Note: the PDK is modified. The flow below ran on ASAP7 with modified .lib files, in which the cells' delays, pin capacitances and power were randomly rescaled. The results are therefore not those of the original ASAP7. The other PDK files (.lef, .gds, wire RC) are unchanged.

$ cat config.mk
export PLATFORM = asap7
export DESIGN_NAME = stream_merge_2_1
export DESIGN_NICKNAME = d
export VERILOG_FILES = /design/src/rtl/stream_merge_2_1.sv
export SDC_FILE = /design/constraint.sdc
export NUM_CORES = 1
export LEC_CHECK = 0
export ABC_AREA = 1
export BUFFER_PORTS_ARGS = -buffer_cell BUFx4_ASAP7_75t_R
export CORE_ASPECT_RATIO = 1.2
export CORE_MARGIN = 1
export CORE_UTILIZATION = 54
export CORNER = TC
export CTS_CLUSTER_DIAMETER = 50
export CTS_CLUSTER_SIZE = 10
export DETAILED_ROUTE_END_ITERATION = 7
export PLACE_DENSITY = 0.93
export RECOVER_POWER = 25
export SETUP_SLACK_MARGIN = 20.0
export SYNTH_ARGS = -nofsm -noshare
export SYNTH_HDL_FRONTEND = slang
export SYNTH_SLANG_ARGS = --single-unit
export TC_NLDM_LIB_FILES = /design/modified/asap7sc7p5t_AO_RVT_TT_nldm_211120.lib /design/modified/asap7sc7p5t_INVBUF_RVT_TT_nldm_220122.lib /design/modified/asap7sc7p5t_OA_RVT_TT_nldm_211120.lib /design/modified/asap7sc7p5t_SIMPLE_RVT_TT_nldm_211120.lib /design/modified/asap7sc7p5t_SEQ_RVT_TT_nldm_220123.lib
$ cat constraint.sdc
# times in ps, capacitances in fF
create_clock -name clk -period 474 [get_ports clk]
set_input_delay 0 -clock clk [delete_from_list [all_inputs] [get_ports clk]]
set_output_delay 0 -clock clk [all_outputs]
set_load 0.5 [all_outputs]
$ cat src/rtl/stream_merge_2_1.sv
// Registered 2:1 stream merger with a channel tag on each word. Round-robin on contention, or fixed channel-0 priority when MERGE_FIXED_PRIO_EN is defined.
// One-cycle latency. in*_ready is combinational from out_ready, with no skid buffer, and refills in the same cycle the output drains.
module stream_merge_2_1 #(
  parameter int WIDTH = 8
) (
  input  logic             clk,
  input  logic             rst,
  input  logic [WIDTH-1:0] in0_data,
  input  logic             in0_valid,
  output logic             in0_ready,
  input  logic [WIDTH-1:0] in1_data,
  input  logic             in1_valid,
  output logic             in1_ready,
  output logic [WIDTH-1:0] out_data,
  output logic             out_valid,
  input  logic             out_ready,
  output logic             out_sel
);

  logic load_en;
  logic any_valid;
  logic grant;

  assign load_en   = !out_valid || out_ready;
  assign any_valid = in0_valid || in1_valid;

`ifdef MERGE_FIXED_PRIO_EN
  assign grant = !in0_valid;
`else
  logic last_grant;

  // On contention serve the channel that did not win last; otherwise the lone requester wins.
  assign grant = (in0_valid && in1_valid) ? !last_grant : !in0_valid;

  always_ff @(posedge clk or posedge rst) begin
    if (rst) begin
      last_grant <= 1'b1;
    end else if (load_en && any_valid) begin
      last_grant <= grant;
    end
  end
`endif

  assign in0_ready = load_en && in0_valid && !grant;
  assign in1_ready = load_en && in1_valid && grant;

  always_ff @(posedge clk or posedge rst) begin
    if (rst) begin
      out_valid <= 1'b0;
      out_data  <= '0;
      out_sel   <= 1'b0;
    end else if (load_en) begin
      if (any_valid) begin
        out_valid <= 1'b1;
        out_data  <= grant ? in1_data : in0_data;
        out_sel   <= grant;
      end else begin
        out_valid <= 1'b0;
      end
    end
  end

endmodule

$ cat asap7_excerpts/config.mk
# Some lines of asap7/config.mk
# A value set with ?= is a default, which the design's own settings replace.
export DONT_USE_CELLS          = *x1p*_ASAP7* *xp*_ASAP7*
export DONT_USE_CELLS          += SDF* ICG*
export IO_PLACER_H             ?= M4
export IO_PLACER_V             ?= M5
export MIN_ROUTING_LAYER       ?= M2
export MIN_CLK_ROUTING_LAYER   ?= M4
export MAX_ROUTING_LAYER       ?= M7
$ cat asap7_excerpts/tech.lef
# Some lines of asap7/lef/asap7_tech_1x_201209.lef
LAYER M1
  TYPE ROUTING ;
  DIRECTION VERTICAL ;
  PITCH 0.036 ;
  WIDTH 0.018 ;
END M1
LAYER M2
  TYPE ROUTING ;
  DIRECTION HORIZONTAL ;
  WIDTH 0.018 ;
  PITCH 0.045 0.036 ;
END M2
LAYER M3
  TYPE ROUTING ;
  DIRECTION VERTICAL ;
  PITCH 0.036 ;
  WIDTH 0.018 ;
END M3
LAYER M4
  TYPE ROUTING ;
  DIRECTION HORIZONTAL ;
  PITCH 0.048 ;
  WIDTH 0.024 ;
END M4
LAYER M5
  TYPE ROUTING ;
  DIRECTION VERTICAL ;
  PITCH 0.048 ;
  WIDTH 0.024 ;
END M5
LAYER M6
  TYPE ROUTING ;
  DIRECTION HORIZONTAL ;
  PITCH 0.064 ;
  WIDTH 0.032 ;
END M6
LAYER M7
  TYPE ROUTING ;
  DIRECTION VERTICAL ;
  PITCH 0.064 ;
  WIDTH 0.032 ;
  TYPE ROUTING ;
  DIRECTION VERTICAL ;
END M7
# Some lines of asap7/lef/asap7sc7p5t_28_R_1x_220121a.lef
SITE asap7sc7p5t
  CLASS CORE ;
  SIZE 0.054 BY 0.270 ;
END asap7sc7p5t
$ cat asap7_excerpts/setRC.tcl
# Some lines of asap7/setRC.tcl
# kohm/um and fF/um, for estimates until the routed wires are extracted.
set_layer_rc -layer M2 -resistance 4.62311E-02 -capacitance 1.84542E-01
set_layer_rc -layer M3 -resistance 3.63251E-02 -capacitance 1.53955E-01
set_layer_rc -layer M4 -resistance 2.03083E-02 -capacitance 1.89434E-01
set_layer_rc -layer M5 -resistance 1.93005E-02 -capacitance 1.71593E-01
set_layer_rc -layer M6 -resistance 1.18619E-02 -capacitance 1.76146E-01
set_layer_rc -layer M7 -resistance 1.25311E-02 -capacitance 1.47030E-01
set_wire_rc -signal -resistance 3.23151E-02 -capacitance 1.73323E-01
set_wire_rc -clock -resistance 5.13971E-02 -capacitance 1.44549E-01
$ cat asap7_excerpts/modified/cells.lib
/* Modified .lib (not the original ASAP7 values) */
/* Excerpt of the modified library that the flow read. Cells: for some kinds of gate, the type with
   the most instances after synthesis (run 1). It also covers part of the worst setup path after
   layout (run 1). Delay tables are given for some arcs of that path, cut to the rows and columns
   near its slews and loads. Further tables are examples, with their first few index points only.
   All files have the units and conditions of the first. Other cells, attributes and tables are
   omitted. */
/* /design/modified/asap7sc7p5t_INVBUF_RVT_TT_nldm_220122.lib (modified) */
library (asap7sc7p5t_INVBUF_RVT_TT_nldm_211120) {
  delay_model : table_lookup;
  capacitive_load_unit (1,ff);
  leakage_power_unit : "1pW";
  time_unit : "1ps";
  voltage_unit : "1V";
  input_threshold_pct_fall : 50;
  input_threshold_pct_rise : 50;
  nom_voltage : 0.7;
  output_threshold_pct_fall : 50;
  output_threshold_pct_rise : 50;
  slew_lower_threshold_pct_fall : 10;
  slew_lower_threshold_pct_rise : 10;
  slew_upper_threshold_pct_fall : 90;
  slew_upper_threshold_pct_rise : 90;
  lu_table_template (delay_template_7x7_x1) {
    variable_1 : input_net_transition;
    variable_2 : total_output_net_capacitance;
  }
  power_lut_template (power_template_7x7_x1) {
    variable_1 : input_transition_time;
    variable_2 : total_output_net_capacitance;
  }
  cell (BUFx12f_ASAP7_75t_R) {
    area : 0.26244;
    leakage_power () {
      value : 875.843;
    }
    pin (Y) {
      direction : output;
      function : "A";
      max_capacitance : 368.64;
    }
    pin (A) {
      direction : input;
      capacitance : 1.68687;
    }
  }
  cell (BUFx4_ASAP7_75t_R) {
    area : 0.10206;
    pin (Y) {
      direction : output;
      function : "A";
      max_capacitance : 184.32;
      timing () {
        related_pin : "A";
        timing_sense : positive_unate;
        timing_type : combinational;
        cell_fall (delay_template_7x7_x1) {
          index_1 ("5, 10, 20");
          index_2 ("2.88, 5.76");
          values ( \
            "33.0552, 37.6497", \
            "35.1466, 39.7143", \
            "39.6553, 44.2389" \
          );
        }
      }
    }
    pin (A) {
      direction : input;
      capacitance : 0.387901;
    }
  }
  cell (INVx1_ASAP7_75t_R) {
    area : 0.04374;
    leakage_power () {
      value : 61.9021;
    }
    pin (Y) {
      direction : output;
      function : "!A";
      max_capacitance : 46.08;
      timing () {
        related_pin : "A";
        timing_sense : negative_unate;
        timing_type : combinational;
        cell_fall (delay_template_7x7_x1) {
          index_1 ("20, 40, 80, 160");
          index_2 ("0.72, 1.44");
          values ( \
            "11.3188, 14.9792", \
            "14.8613, 19.9613", \
            "19.4404, 26.564", \
            "25.2207, 34.9876" \
          );
        }
      }
      internal_power () {
        related_pin : "A";
        rise_power (power_template_7x7_x1) {
          index_1 ("5, 10");
          index_2 ("0.72, 1.44");
          values ( \
            "0.0996923, 0.102301", \
            "0.0953143, 0.0977752" \
          );
        }
      }
    }
    pin (A) {
      direction : input;
      capacitance : 0.533138;
    }
  }
}
/* /design/modified/asap7sc7p5t_OA_RVT_TT_nldm_211120.lib (modified) */
library (asap7sc7p5t_OA_RVT_TT_nldm_211120) {
  lu_table_template (delay_template_7x7_x1) {
    variable_1 : input_net_transition;
    variable_2 : total_output_net_capacitance;
  }
  cell (OAI21x1_ASAP7_75t_R) {
    area : 0.11664;
    leakage_power () {
      value : 291.377;
    }
    pin (Y) {
      direction : output;
      function : "(!A1 * !A2) + (!B)";
      max_capacitance : 46.08;
      timing () {
        related_pin : "A1";
        timing_sense : negative_unate;
        timing_type : combinational;
        cell_rise (delay_template_7x7_x1) {
          index_1 ("5, 10");
          index_2 ("0.72, 1.44, 2.88");
          values ( \
            "13.9477, 17.7949, 25.4302", \
            "15.9956, 19.8815, 27.565" \
          );
        }
      }
    }
    pin (A1) {
      direction : input;
      capacitance : 0.812052;
    }
    pin (A2) {
      direction : input;
      capacitance : 0.695323;
    }
    pin (B) {
      direction : input;
      capacitance : 0.913004;
    }
  }
}
/* /design/modified/asap7sc7p5t_SIMPLE_RVT_TT_nldm_211120.lib (modified) */
library (asap7sc7p5t_SIMPLE_RVT_TT_nldm_211120) {
  lu_table_template (delay_template_7x7_x1) {
    variable_1 : input_net_transition;
    variable_2 : total_output_net_capacitance;
  }
  power_lut_template (power_template_7x7_x1) {
    variable_1 : input_transition_time;
    variable_2 : total_output_net_capacitance;
  }
  cell (NAND2x1_ASAP7_75t_R) {
    area : 0.08748;
    pin (Y) {
      direction : output;
      function : "(!A) + (!B)";
      max_capacitance : 46.08;
      timing () {
        related_pin : "B";
        timing_sense : negative_unate;
        timing_type : combinational;
        cell_rise (delay_template_7x7_x1) {
          index_1 ("80, 160, 320");
          index_2 ("0.72, 1.44, 2.88");
          values ( \
            "23.4281, 29.7756, 39.4654", \
            "32.4913, 41.0227, 54.3417", \
            "46.096, 57.1997, 75.684" \
          );
        }
      }
    }
    pin (A) {
      direction : input;
      capacitance : 0.881263;
    }
    pin (B) {
      direction : input;
      capacitance : 0.881395;
    }
  }
  cell (NAND3x1_ASAP7_75t_R) {
    area : 0.16038;
    leakage_power () {
      value : 212.915;
    }
    pin (Y) {
      direction : output;
      function : "(!A) + (!B) + (!C)";
      max_capacitance : 46.08;
      internal_power () {
        related_pin : "C";
        rise_power (power_template_7x7_x1) {
          index_1 ("5, 10");
          index_2 ("0.72, 1.44, 2.88");
          values ( \
            "0.447785, 0.447741, 0.447328", \
            "0.439315, 0.441428, 0.442281" \
          );
        }
      }
    }
    pin (A) {
      direction : input;
      capacitance : 1.15129;
    }
    pin (B) {
      direction : input;
      capacitance : 1.12169;
    }
    pin (C) {
      direction : input;
      capacitance : 1.07512;
    }
  }
  cell (NOR2x1_ASAP7_75t_R) {
    area : 0.08748;
    pin (Y) {
      direction : output;
      function : "(!A * !B)";
      max_capacitance : 46.08;
      timing () {
        related_pin : "A";
        timing_sense : negative_unate;
        timing_type : combinational;
        cell_rise (delay_template_7x7_x1) {
          index_1 ("40, 80");
          index_2 ("5.76, 11.52");
          values ( \
            "50.836, 80.0955", \
            "62.8645, 94.0274" \
          );
        }
      }
    }
    pin (A) {
      direction : input;
      capacitance : 0.771047;
    }
    pin (B) {
      direction : input;
      capacitance : 0.783229;
    }
  }
  cell (NOR2x2_ASAP7_75t_R) {
    area : 0.1458;
    leakage_power () {
      value : 357.795;
    }
    pin (Y) {
      direction : output;
      function : "(!A * !B)";
      max_capacitance : 92.16;
    }
    pin (A) {
      direction : input;
      capacitance : 1.48671;
    }
    pin (B) {
      direction : input;
      capacitance : 1.57914;
    }
  }
  cell (OR3x1_ASAP7_75t_R) {
    area : 0.08748;
    leakage_power () {
      value : 142.253;
    }
    pin (Y) {
      direction : output;
      function : "(A) + (B) + (C)";
      max_capacitance : 46.08;
      timing () {
        related_pin : "A";
        timing_sense : positive_unate;
        timing_type : combinational;
        cell_rise (delay_template_7x7_x1) {
          index_1 ("5, 10, 20");
          index_2 ("0.72, 1.44, 2.88");
          values ( \
            "16.3648, 20.1289, 27.2823", \
            "18.4259, 22.1829, 29.3476", \
            "21.9621, 25.7283, 32.9008" \
          );
        }
      }
    }
    pin (A) {
      direction : input;
      capacitance : 0.514613;
    }
    pin (B) {
      direction : input;
      capacitance : 0.481164;
    }
    pin (C) {
      direction : input;
      capacitance : 0.481413;
    }
  }
  cell (TIEHIx1_ASAP7_75t_R) {
    area : 0.04374;
    leakage_power () {
      value : 1.13988;
    }
    pin (H) {
      direction : output;
      function : "1";
    }
  }
}
/* /design/modified/asap7sc7p5t_SEQ_RVT_TT_nldm_220123.lib (modified) */
library (asap7sc7p5t_SEQ_RVT_TT_nldm_220123) {
  lu_table_template (delay_template_7x7) {
    variable_1 : input_net_transition;
    variable_2 : total_output_net_capacitance;
  }
  power_lut_template (passive_power_template_7x1) {
    variable_1 : input_transition_time;
  }
  cell (DFFASRHQNx1_ASAP7_75t_R) {
    area : 0.37908;
    leakage_power () {
      value : 357.808;
    }
    pin (QN) {
      direction : output;
      function : "IQN";
      max_capacitance : 46.08;
      timing () {
        related_pin : "CLK";
        timing_sense : non_unate;
        timing_type : rising_edge;
        cell_fall (delay_template_7x7) {
          index_1 ("20, 40, 80");
          index_2 ("0.72, 1.44, 2.88");
          values ( \
            "95.8333, 105.572, 120.751", \
            "105.282, 115.033, 130.216", \
            "118.974, 128.757, 143.945" \
          );
        }
      }
    }
    pin (CLK) {
      direction : input;
      capacitance : 0.490673;
      internal_power () {
        when : "(!D * !RESETN * !SETN * !QN)";
        rise_power (passive_power_template_7x1) {
          index_1 ("5, 10");
          values ( \
            "0.149528, 0.1479" \
          );
        }
      }
    }
    pin (D) {
      direction : input;
      capacitance : 0.59538;
    }
    pin (RESETN) {
      direction : input;
      capacitance : 0.784177;
    }
    pin (SETN) {
      direction : input;
      capacitance : 1.14422;
    }
    ff (IQN,IQNN) {
      clear : "!SETN";
      clocked_on : "CLK";
      next_state : "!D";
      preset : "!RESETN";
    }
  }
}
# results with the modified .lib
Use of the excerpt's cells after synthesis (run 1)
- instances and area (library cell ; count ; total area (µm²)):
    INVx1 ; 28 ; 1.225
    NAND3x1 ; 16 ; 2.566
    DFFASRHQNx1 ; 11 ; 4.170
    OAI21x1 ; 10 ; 1.166
    NAND2x1 ; 9 ; 0.787
    NOR2x2 ; 2 ; 0.292
    NOR2x1 ; 2 ; 0.175
    BUFx12f ; 1 ; 0.262
    OR3x1 ; 1 ; 0.087
    TIEHIx1 ; 1 ; 0.044
    other types (3) ; 12 ; 1.662
    all cells ; 93 ; 12.437

Worst setup path after layout (run 1), arc by arc
Extracted parasitics: loads include the wires, and delays are computed at the effective capacitance, not at the whole load.
- path kind: register -> output
- clock arrival at the launching flip-flop: 49.6 ps
- arc by arc (library cell ; pins ; edges ; input wire delay (ps) ; slew at the input (ps) ; fanout ; load capacitance (fF) ; cell delay (ps)):
    DFFASRHQNx1 ; CLK -> QN ; rise -> fall ; 0.0 ; 27.0 ; 2 ; 1.40 ; 108.3
    NOR2x1 ; A -> Y ; fall -> rise ; 0.0 ; 45.3 ; 11 ; 10.74 ; 77.3
    NOR2x2 ; A -> Y ; rise -> fall ; 1.3 ; 132.9 ; 11 ; 11.69 ; 81.6
    NAND2x1 ; B -> Y ; fall -> rise ; 1.3 ; 93.4 ; 3 ; 2.71 ; 40.7
    INVx1 ; A -> Y ; rise -> fall ; 0.1 ; 46.1 ; 1 ; 0.42 ; 13.3
    BUFx4 ; A -> Y ; fall -> fall ; 0.0 ; 14.3 ; 1 ; 0.65 ; 33.5
- arrival: 407.3 ps
- data required time: 474.0 ps
- path slack: 66.7 ps

# results with the modified .lib
==> reports/summary.txt, run 1 <==
Worst-path clk slew: 27 ps
most frequent cells in the layout: 32 x BUFx4, 28 x INVx1, 22 x BUFx2
routed wire length per instance: 1.18 um
depth of the most critical reg-to-reg path: 5
portion of the post-synthesis area used by sequential elements: 0.335
buffer count from post-CTS setup fixing: 0
Flop pwr share: 0.268
Post-CTS Hold Fix Bufs: 19
worst hold path type: input port to async pin
worst endpoint data arrival time: 407 ps
vertical extent of the die: 7.26 um
count of buffers from port buffering: 32
latest clock arrival within the worst-skew pair: 50 ps
number of antenna cells inserted: 0
gpl congestion: 0.458
# clock sinks: 11
P&R area growth vs syn: 48.8%
total power consumption of the routed design: 0.0646 mW
count of boundary I/O pins: 33
power share of the combinational group: 0.492
via total after detailed routing: 897
TritonRoute pass-1 iters: 2
starting density of the core: 0.561
H-Tree Depth: 1
endpoint class of the critical path: output port
maximum capacitance violations: 0
die area: 46.3 um^2
first-pass GRT wire length: 381 um
via count of the first global-routing pass: 978
final critical-path setup slack: 66.7 ps
pre-CTS WS: 135 ps
destination of the worst register-to-register timing path: out_data[4]$_DFFE_PP0P_
launching element type of the critical path: register
normalized max-slew margin: 0.585
switching portion of total power: 0.443
largest net degree at the start of global routing: 12
drt first-iter violations: 5
core box area: 22.2 um^2
part of the power in the clock network: 0.239
overall track demand over capacity in global routing: 0.0652
Fin Hold WS: 1.79 ps
number of slew-limit violations in the final report: 0
total power density per cell area: 3490 nW/um^2
Filler Cell Count: 102
leading cell type in the layout, fill and taps excluded: BUFx4
die outline width: 6.38 um
post-synthesis cell type count: 13
setup repair after global routing missed its margin: false
capturing element of the worst setup path: in1_ready
Post-Syn Instances: 93
count of antenna-violating nets left after detailed routing: 0
number of gates given a new drive strength after cts: 0
leakage component of the power: 17.1 nW
Data required, critical path: 474 ps
internal reg-to-reg setup slack: 120 ps
flop and latch count out of synthesis: 11
Slew @ Worst Pin: 133 ps
Yosys Warn Count: 1
area of the mapped netlist: 12.4 um^2
internal power summed over all cells: 0.0360 mW
wire length after detailed routing: 227 um
M2 track demand over resource in global routing: 0.0999
Peak Freq: 2460 MHz
outcome: finished, final reports clean
maximum fanout count along the critical path: 11
Post-Route Setup TNS: 0 ps
global routing's busiest layer: M3
post-route minimum period: 407 ps
source of the worst register-to-register timing path: out_valid$_DFFE_PP0P_
GR Util M3: 0.161
Fin. Hold Viols: 0
Core Rows: 19
clock tree from TritonCTS: built
worst setup path startpoint: out_valid$_DFFE_PP0P_
clock tree root buffer cell: BUFx2
total clock buffers created by CTS: 3
placed wire-length estimate after detailed placement: 175 um
number of nets at the end of the flow: 177
Setup-failing EPs final: 0
final period utilization: 0.859
average via count per standard cell: 4.65
Mapped Avg Cell Area: 0.134 um^2
Max IR drop VDD: 0.00177 V
DRC: 0
global-route congestion overflow total: 0
worst clock skew on the final layout: 3.43 ps
share of final-layout standard cells stronger than drive strength 1: 0.432
path type of the worst setup path: register to output port
M4 Use GR: 0.0197
maximum count of clock buffers along a single path: 2
switching power summed over all nets: 0.0286 mW
[synthesized netlist by cell type]
library cell,n,area share
BUFx3,1,0.0070
BUFx12f,1,0.021
INVx1,28,0.098
NAND2x1,9,0.063
NOR2x2,2,0.023
OR3x1,1,0.0070
NAND2x2,10,0.12
TIEHIx1,1,0.0035
BUFx4f,1,0.0094
OAI21x1,10,0.094
DFFASRHQNx1,11,0.34
NAND3x1,16,0.21
NOR2x1,2,0.014
[through the flow]
step / utilization / std cells / instance area, um^2
2_1_floorplan: - / 103 / 12.9
3_3_place_gp: 0.757 / 170 / 16.8
3_5_place_dp: 0.757 / 170 / 16.8
4_1_cts: 0.835 / 193 / 18.5
5_1_grt: 0.835 / 193 / 18.5
6_report: 0.835 / 193 / 18.5
[critical path, stage by stage, from the launching register on]
cell and delay (ps):
DFFASRHQNx1 108, NOR2x1 77, NOR2x2 82, NAND2x1 41, INVx1 13, BUFx4 34
[per-layer routing]
| metal | part of all wire | routed length (um) |
|---|---|---|
| M7 | 0 | 0 |
| M6 | 0 | 0 |
| M5 | 0.075 | 17 |
| M4 | 0.062 | 14 |
| M3 | 0.56 | 126 |
| M2 | 0.30 | 68 |
[power groups by stage]
stage	sequential, mW	combinational [mW]	clock (mW)
after floorplan	0.0175	0.0211	0
after global placement	0.0176	0.0291	0
after detailed placement	0.0178	0.0298	0
after CTS	0.0174	0.0318	0.0154
after global routing	0.0175	0.0337	0.0162
final	0.0173	0.0318	0.0155
[cell families (layout without fill, tap and decap cells)]
family,after synthesis,count (layout),synth area share
compound gates,10,10,0.0938
buf+inv,31,83,0.136
simple gates,40,40,0.431
other cells,1,11,0.00352
flops,11,11,0.335
[registers in the layout, summed over array words and instances (netlist names)]
name        count
last_grant      1
out_data        8
out_valid       1
out_sel         1
[cell type report]
class                   instances  area, um^2  area share
clock buffers                   4       0.335      0.0181
inverters                      28        1.22      0.0662
multi-input cells              50        6.53       0.353
flip-flops and latches         11        4.17       0.225
well taps                      38        1.11      0.0599
tie cells                      11       0.481      0.0260
repair buffers                 51        4.65       0.251
[how the worst min path moves through the flow]
stage | to | start | cells past startpoint
CTS | out_data[1]$_DFFE_PP0P_ | rst | 4
floorplan | out_data[0]$_DFFE_PP0P_ | rst | 1
global placement | out_data[0]$_DFFE_PP0P_ | rst | 2
global route | out_data[5]$_DFFE_PP0P_ | rst | 4
finish | out_data[1]$_DFFE_PP0P_ | rst | 4
detailed placement | out_data[0]$_DFFE_PP0P_ | rst | 2
Note: power is estimated with default switching activity, not from simulation.
==> run 2: changes to the inputs <==
- BUFFER_PORTS_ARGS: -buffer_cell BUFx4_ASAP7_75t_R -> not set
- CORE_UTILIZATION: 54 -> 62
- DONT_BUFFER_PORTS: not set -> 1
- PLACE_DENSITY: 0.93 -> 0.88
# results with the modified .lib
==> reports/summary.txt, run 2 (synthesis results as in run 1) <==
final critical-path setup slack: 82.1 ps
global-route congestion overflow total: 0
core box area: 18.6 um^2
total clock buffers created by CTS: 3
Max IR drop VDD: 0.00144 V
die outline width: 6.09 um
starting density of the core: 0.669
DRC: 0
Setup-failing EPs final: 0
TritonRoute pass-1 iters: 4
Data required, critical path: 521 ps
maximum fanout count along the critical path: 11
Fin. Hold Viols: 0
placed wire-length estimate after detailed placement: 168 um
number of nets at the end of the flow: 172
first-pass GRT wire length: 511 um
gpl congestion: 0.474
clock tree root buffer cell: BUFx2
total power density per cell area: 3710 nW/um^2
average via count per standard cell: 5.45
most frequent cells in the layout: 49 x BUFx2, 28 x INVx1, 16 x NAND3x1
Post-CTS Hold Fix Bufs: 46
setup repair after global routing missed its margin: false
Slew @ Worst Pin: 135 ps
source of the worst register-to-register timing path: out_valid$_DFFE_PP0P_
endpoint class of the critical path: register
number of gates given a new drive strength after cts: 0
worst clock skew on the final layout: 3.71 ps
P&R area growth vs syn: 37.4%
depth of the most critical reg-to-reg path: 6
Routed M2 length: 84 um
clock tree from TritonCTS: built
latest clock arrival within the worst-skew pair: 51 ps
destination of the worst register-to-register timing path: out_data[2]$_DFFE_PP0P_
leakage component of the power: 14.9 nW
# clock sinks: 11
maximum capacitance violations: 0
M4 Routed Length: 40 um
Worst-path clk slew: 29 ps
pre-CTS WS: 135 ps
overall track demand over capacity in global routing: 0.100
number of slew-limit violations in the final report: 0
number of flip-flops in the largest register: 8
leading cell type in the layout, fill and taps excluded: BUFx2
Core Rows: 17
Peak Freq: 2550 MHz
drt first-iter violations: 25
Post-Route Setup TNS: 0 ps
worst hold path type: input port to async pin
share of final-layout standard cells stronger than drive strength 1: 0.413
count of buffers from port buffering: 0
outcome: finished, final reports clean
vertical extent of the die: 6.91 um
die area: 42.0 um^2
final period utilization: 0.827
via total after detailed routing: 1003
H-Tree Depth: 1
routed wire length per instance: 1.68 um
detailed-routed wire length on M3: 169 um
buffer count from post-CTS setup fixing: 0
wire length after detailed routing: 309 um
count of boundary I/O pins: 33
largest register by flop count: out_data
via count of the first global-routing pass: 1074
Filler Cell Count: 53
normalized max-slew margin: 0.577
maximum count of clock buffers along a single path: 2
largest net degree at the start of global routing: 12
internal reg-to-reg setup slack: 82 ps
worst endpoint data arrival time: 439 ps
post-route minimum period: 392 ps
launching element type of the critical path: register
number of antenna cells inserted: 0
count of antenna-violating nets left after detailed routing: 0
path type of the worst setup path: register to register
## run 2: changes by cell type in the layout (fill, tap and decap cells not counted), sizes merged
cell / before / now
BUF: 55 / 50
## run 2: layout make-up
type	instances	area, um^2	share of cell area
clock buffers	4	0.335	0.0196
multi-input cells	50	6.53	0.382
flip-flops and latches	11	4.17	0.244
well taps	34	0.991	0.0580
tie cells	11	0.481	0.0282
inverters	28	1.22	0.0717
repair buffers	46	3.35	0.196
## run 2: per-layer routing
| layer | up-vias | track usage | part of all wire |
|---|---|---|---|
| M1 | 376 | - | - |
| M7 | - | 0 | 0 |
| M5 | 0 | 0.0406 | 0.049 |
| M6 | 0 | 0 | 0 |
| M2 | 524 | 0.180 | 0.27 |
| M4 | 19 | 0.0431 | 0.13 |
| M3 | 84 | 0.222 | 0.55 |
## run 2: worst max path at each step
stage                            from                      end  slack [ps]  cells past startpoint
2_1_floorplan  last_grant$_DFFE_PP1P_  out_data[0]$_DFFE_PP0P_         206                      5
3_3_place_gp    out_valid$_DFFE_PP0P_      out_sel$_DFFE_PP0P_         150                      4
3_5_place_dp    out_valid$_DFFE_PP0P_   last_grant$_DFFE_PP1P_         135                      4
4_1_cts         out_valid$_DFFE_PP0P_                in1_ready          94                      4
5_1_grt         out_valid$_DFFE_PP0P_                in1_ready          67                      4
6_report        out_valid$_DFFE_PP0P_  out_data[2]$_DFFE_PP0P_          82                      6
## run 2: through the flow
step,hold slack (ps),power [mW],std cells,cell area [um^2],util
after floorplan,-13.0,0.0386,103,12.9,-
after global placement,-10.2,0.0388,134,13.4,0.721
after detailed placement,-9.34,0.0395,134,13.4,0.721
after CTS,0.821,0.0619,184,17.1,0.919
after global routing,1.30,0.0662,184,17.1,0.919
final,0.357,0.0634,184,17.1,0.919
## run 2: power by group
group / switching [mW] / leakage [nW] / internal, mW
clock: 0.00945 / 0.383 / 0.00666
combinational: 0.0190 / 12.1 / 0.0108
sequential: 0.00174 / 2.42 / 0.0157
total: 0.0302 / 14.9 / 0.0332
## run 2: worst max-delay path: stages (launching register included)
cell	delay, ps
DFFASRHQNx1	115
NOR2x1	80
NOR2x2	84
NAND3x1	36
BUFx2	35
NAND2x2	8
BUFx2	25
==> run 3: changes to the inputs <==
- CORE_UTILIZATION: 62 -> 61
- PLACE_DENSITY: 0.88 -> 0.87
- clock period: 474 -> 400 ps (I/O delays scaled with it)
# results with the modified .lib
==> reports/summary.txt, run 3 (synthesis results as in run 1) <==
path type of the worst setup path: register to register
P&R area growth vs syn: 39.6%
routed wire length per instance: 1.42 um
latest clock arrival within the worst-skew pair: 50 ps
Max IR drop VDD: 0.00179 V
buffer count from post-CTS setup fixing: 0
launching element type of the critical path: register
slowest cell on the critical path: DFFASRHQNx1
overall track demand over capacity in global routing: 0.0877
Worst-path clk slew: 28 ps
via total after detailed routing: 982
core box area: 19.7 um^2
Routed M2 length: 73 um
CP Cell Sequence: NAND2x2, NAND2x2, NAND2x1, BUFx2, NAND3x1, BUFx2, NAND2x2, BUFx2
M4 Routed Length: 32 um
number of antenna cells inserted: 0
gpl congestion: 0.470
drt first-iter violations: 58
final period utilization: 0.888
vertical extent of the die: 6.95 um
Filler Cell Count: 81
share of final-layout standard cells stronger than drive strength 1: 0.421
largest register by flop count: out_data
placed wire-length estimate after detailed placement: 163 um
pre-CTS WS: 111 ps
leakage component of the power: 15.2 nW
worst hold path type: input port to async pin
TritonRoute pass-1 iters: 2
starting density of the core: 0.632
Peak Freq: 2810 MHz
worst clock skew on the final layout: 1.85 ps
count of antenna-violating nets left after detailed routing: 0
maximum fanout count along the critical path: 10
number of slew-limit violations in the final report: 0
total power density per cell area: 4310 nW/um^2
maximum capacitance violations: 0
post-route minimum period: 355 ps
number of nets at the end of the flow: 174
# clock sinks: 11
CP peak stage delay: 123 ps
maximum count of clock buffers along a single path: 2
Setup-failing EPs final: 0
Slew @ Worst Pin: 91.0 ps
final critical-path setup slack: 44.7 ps
global-route congestion overflow total: 0
count of boundary I/O pins: 33
Fin. Hold Viols: 5
Data required, critical path: 427 ps
average via count per standard cell: 5.22
leading cell type in the layout, fill and taps excluded: BUFx2
most frequent cells in the layout: 50 x BUFx2, 28 x INVx1, 16 x NAND3x1
via count of the first global-routing pass: 1054
violations in the final reports: negative hold slack
total clock buffers created by CTS: 3
worst endpoint data arrival time: 382 ps
Core Rows: 18
DRC: 0
normalized max-slew margin: 0.715
number of flip-flops in the largest register: 8
Fin Hold WS: -0.450 ps
Post-Route Setup TNS: 0 ps
wire length after detailed routing: 267 um
endpoint class of the critical path: register
fin area: 17.4 um^2
clock tree root buffer cell: BUFx2
largest net degree at the start of global routing: 12
number of gates given a new drive strength after cts: 0
Post-CTS Hold Fix Bufs: 46
outcome: finished, violations left
H-Tree Depth: 1
post-place instance area: 13.6 um^2
setup repair after global routing missed its margin: false
die outline width: 6.12 um
count of buffers from port buffering: 0
first-pass GRT wire length: 465 um
detailed-routed wire length on M3: 142 um
clock tree from TritonCTS: built
die area: 42.5 um^2
[run 3: cell count changes in the layout (fill, tap and decap cells not counted), sizes merged]
cell  delta
BUF      +2
[run 3: path summary, 6_finish.rpt]
kind,start,endpoint,slack (ps),depth (start not counted)
max,last_grant$_DFFE_PP1P_,out_data[2]$_DFFE_PP0P_,45,8
min,rst,out_data[2]$_DFFE_PP0P_,-0.4,5
max reg2reg,last_grant$_DFFE_PP1P_,out_data[2]$_DFFE_PP0P_,45,8
min reg2reg,out_sel$_DFFE_PP0P_,out_sel$_DFFE_PP0P_,94,1
max in group asynchronous,rst,last_grant$_DFFE_PP1P_,333,5
min in group clk,in0_data[7],out_data[7]$_DFFE_PP0P_,3,6
[run 3: through the flow]
step                std cells  utilization  hold slack, ps  power [mW]
floorplan                 103            -           -13.0      0.0457
global placement          137        0.691           -10.7      0.0465
detailed placement        137        0.691           -9.76      0.0471
CTS                       187        0.879           0.209      0.0732
global route              188        0.882            1.11      0.0782
finish                    188        0.882          -0.450      0.0748
[run 3: critical path, delay by kind of cell (launching register included)]
| kind | cells | cell delay [ps] |
|---|---|---|
| buf+inv | 3 | 82 |
| flops | 1 | 123 |
| simple gates | 5 | 124 |
[run 3: layout make-up]
class | instances | area, um^2 | share of cell area
Clock buffer | 4 | 0.335 | 0.0193
Inverter | 28 | 1.22 | 0.0705
Multi-Input combinational cell | 50 | 6.53 | 0.376
Sequential cell | 11 | 4.17 | 0.240
Tap cell | 36 | 1.05 | 0.0605
Tie cell | 11 | 0.481 | 0.0277
Timing Repair Buffer | 48 | 3.57 | 0.206
[run 3: report_power, final]
group | total, mW | internal [mW] | switching (mW) | leakage (nW)
registers | 0.0206 | 0.0186 | 0.00195 | 2.42
clock network | 0.0188 | 0.00789 | 0.0109 | 0.383
logic | 0.0354 | 0.0131 | 0.0222 | 12.4
[run 3: routing by layer]
| metal | up-vias | GRT usage | share of wire |
|---|---|---|---|
| M5 | 0 | 0.0487 | 0.071 |
| M3 | 73 | 0.190 | 0.53 |
| M6 | 0 | 0 | 0 |
| M2 | 509 | 0.158 | 0.27 |
| M4 | 20 | 0.0313 | 0.12 |
| M1 | 380 | - | - |
| M7 | - | 0 | 0 |
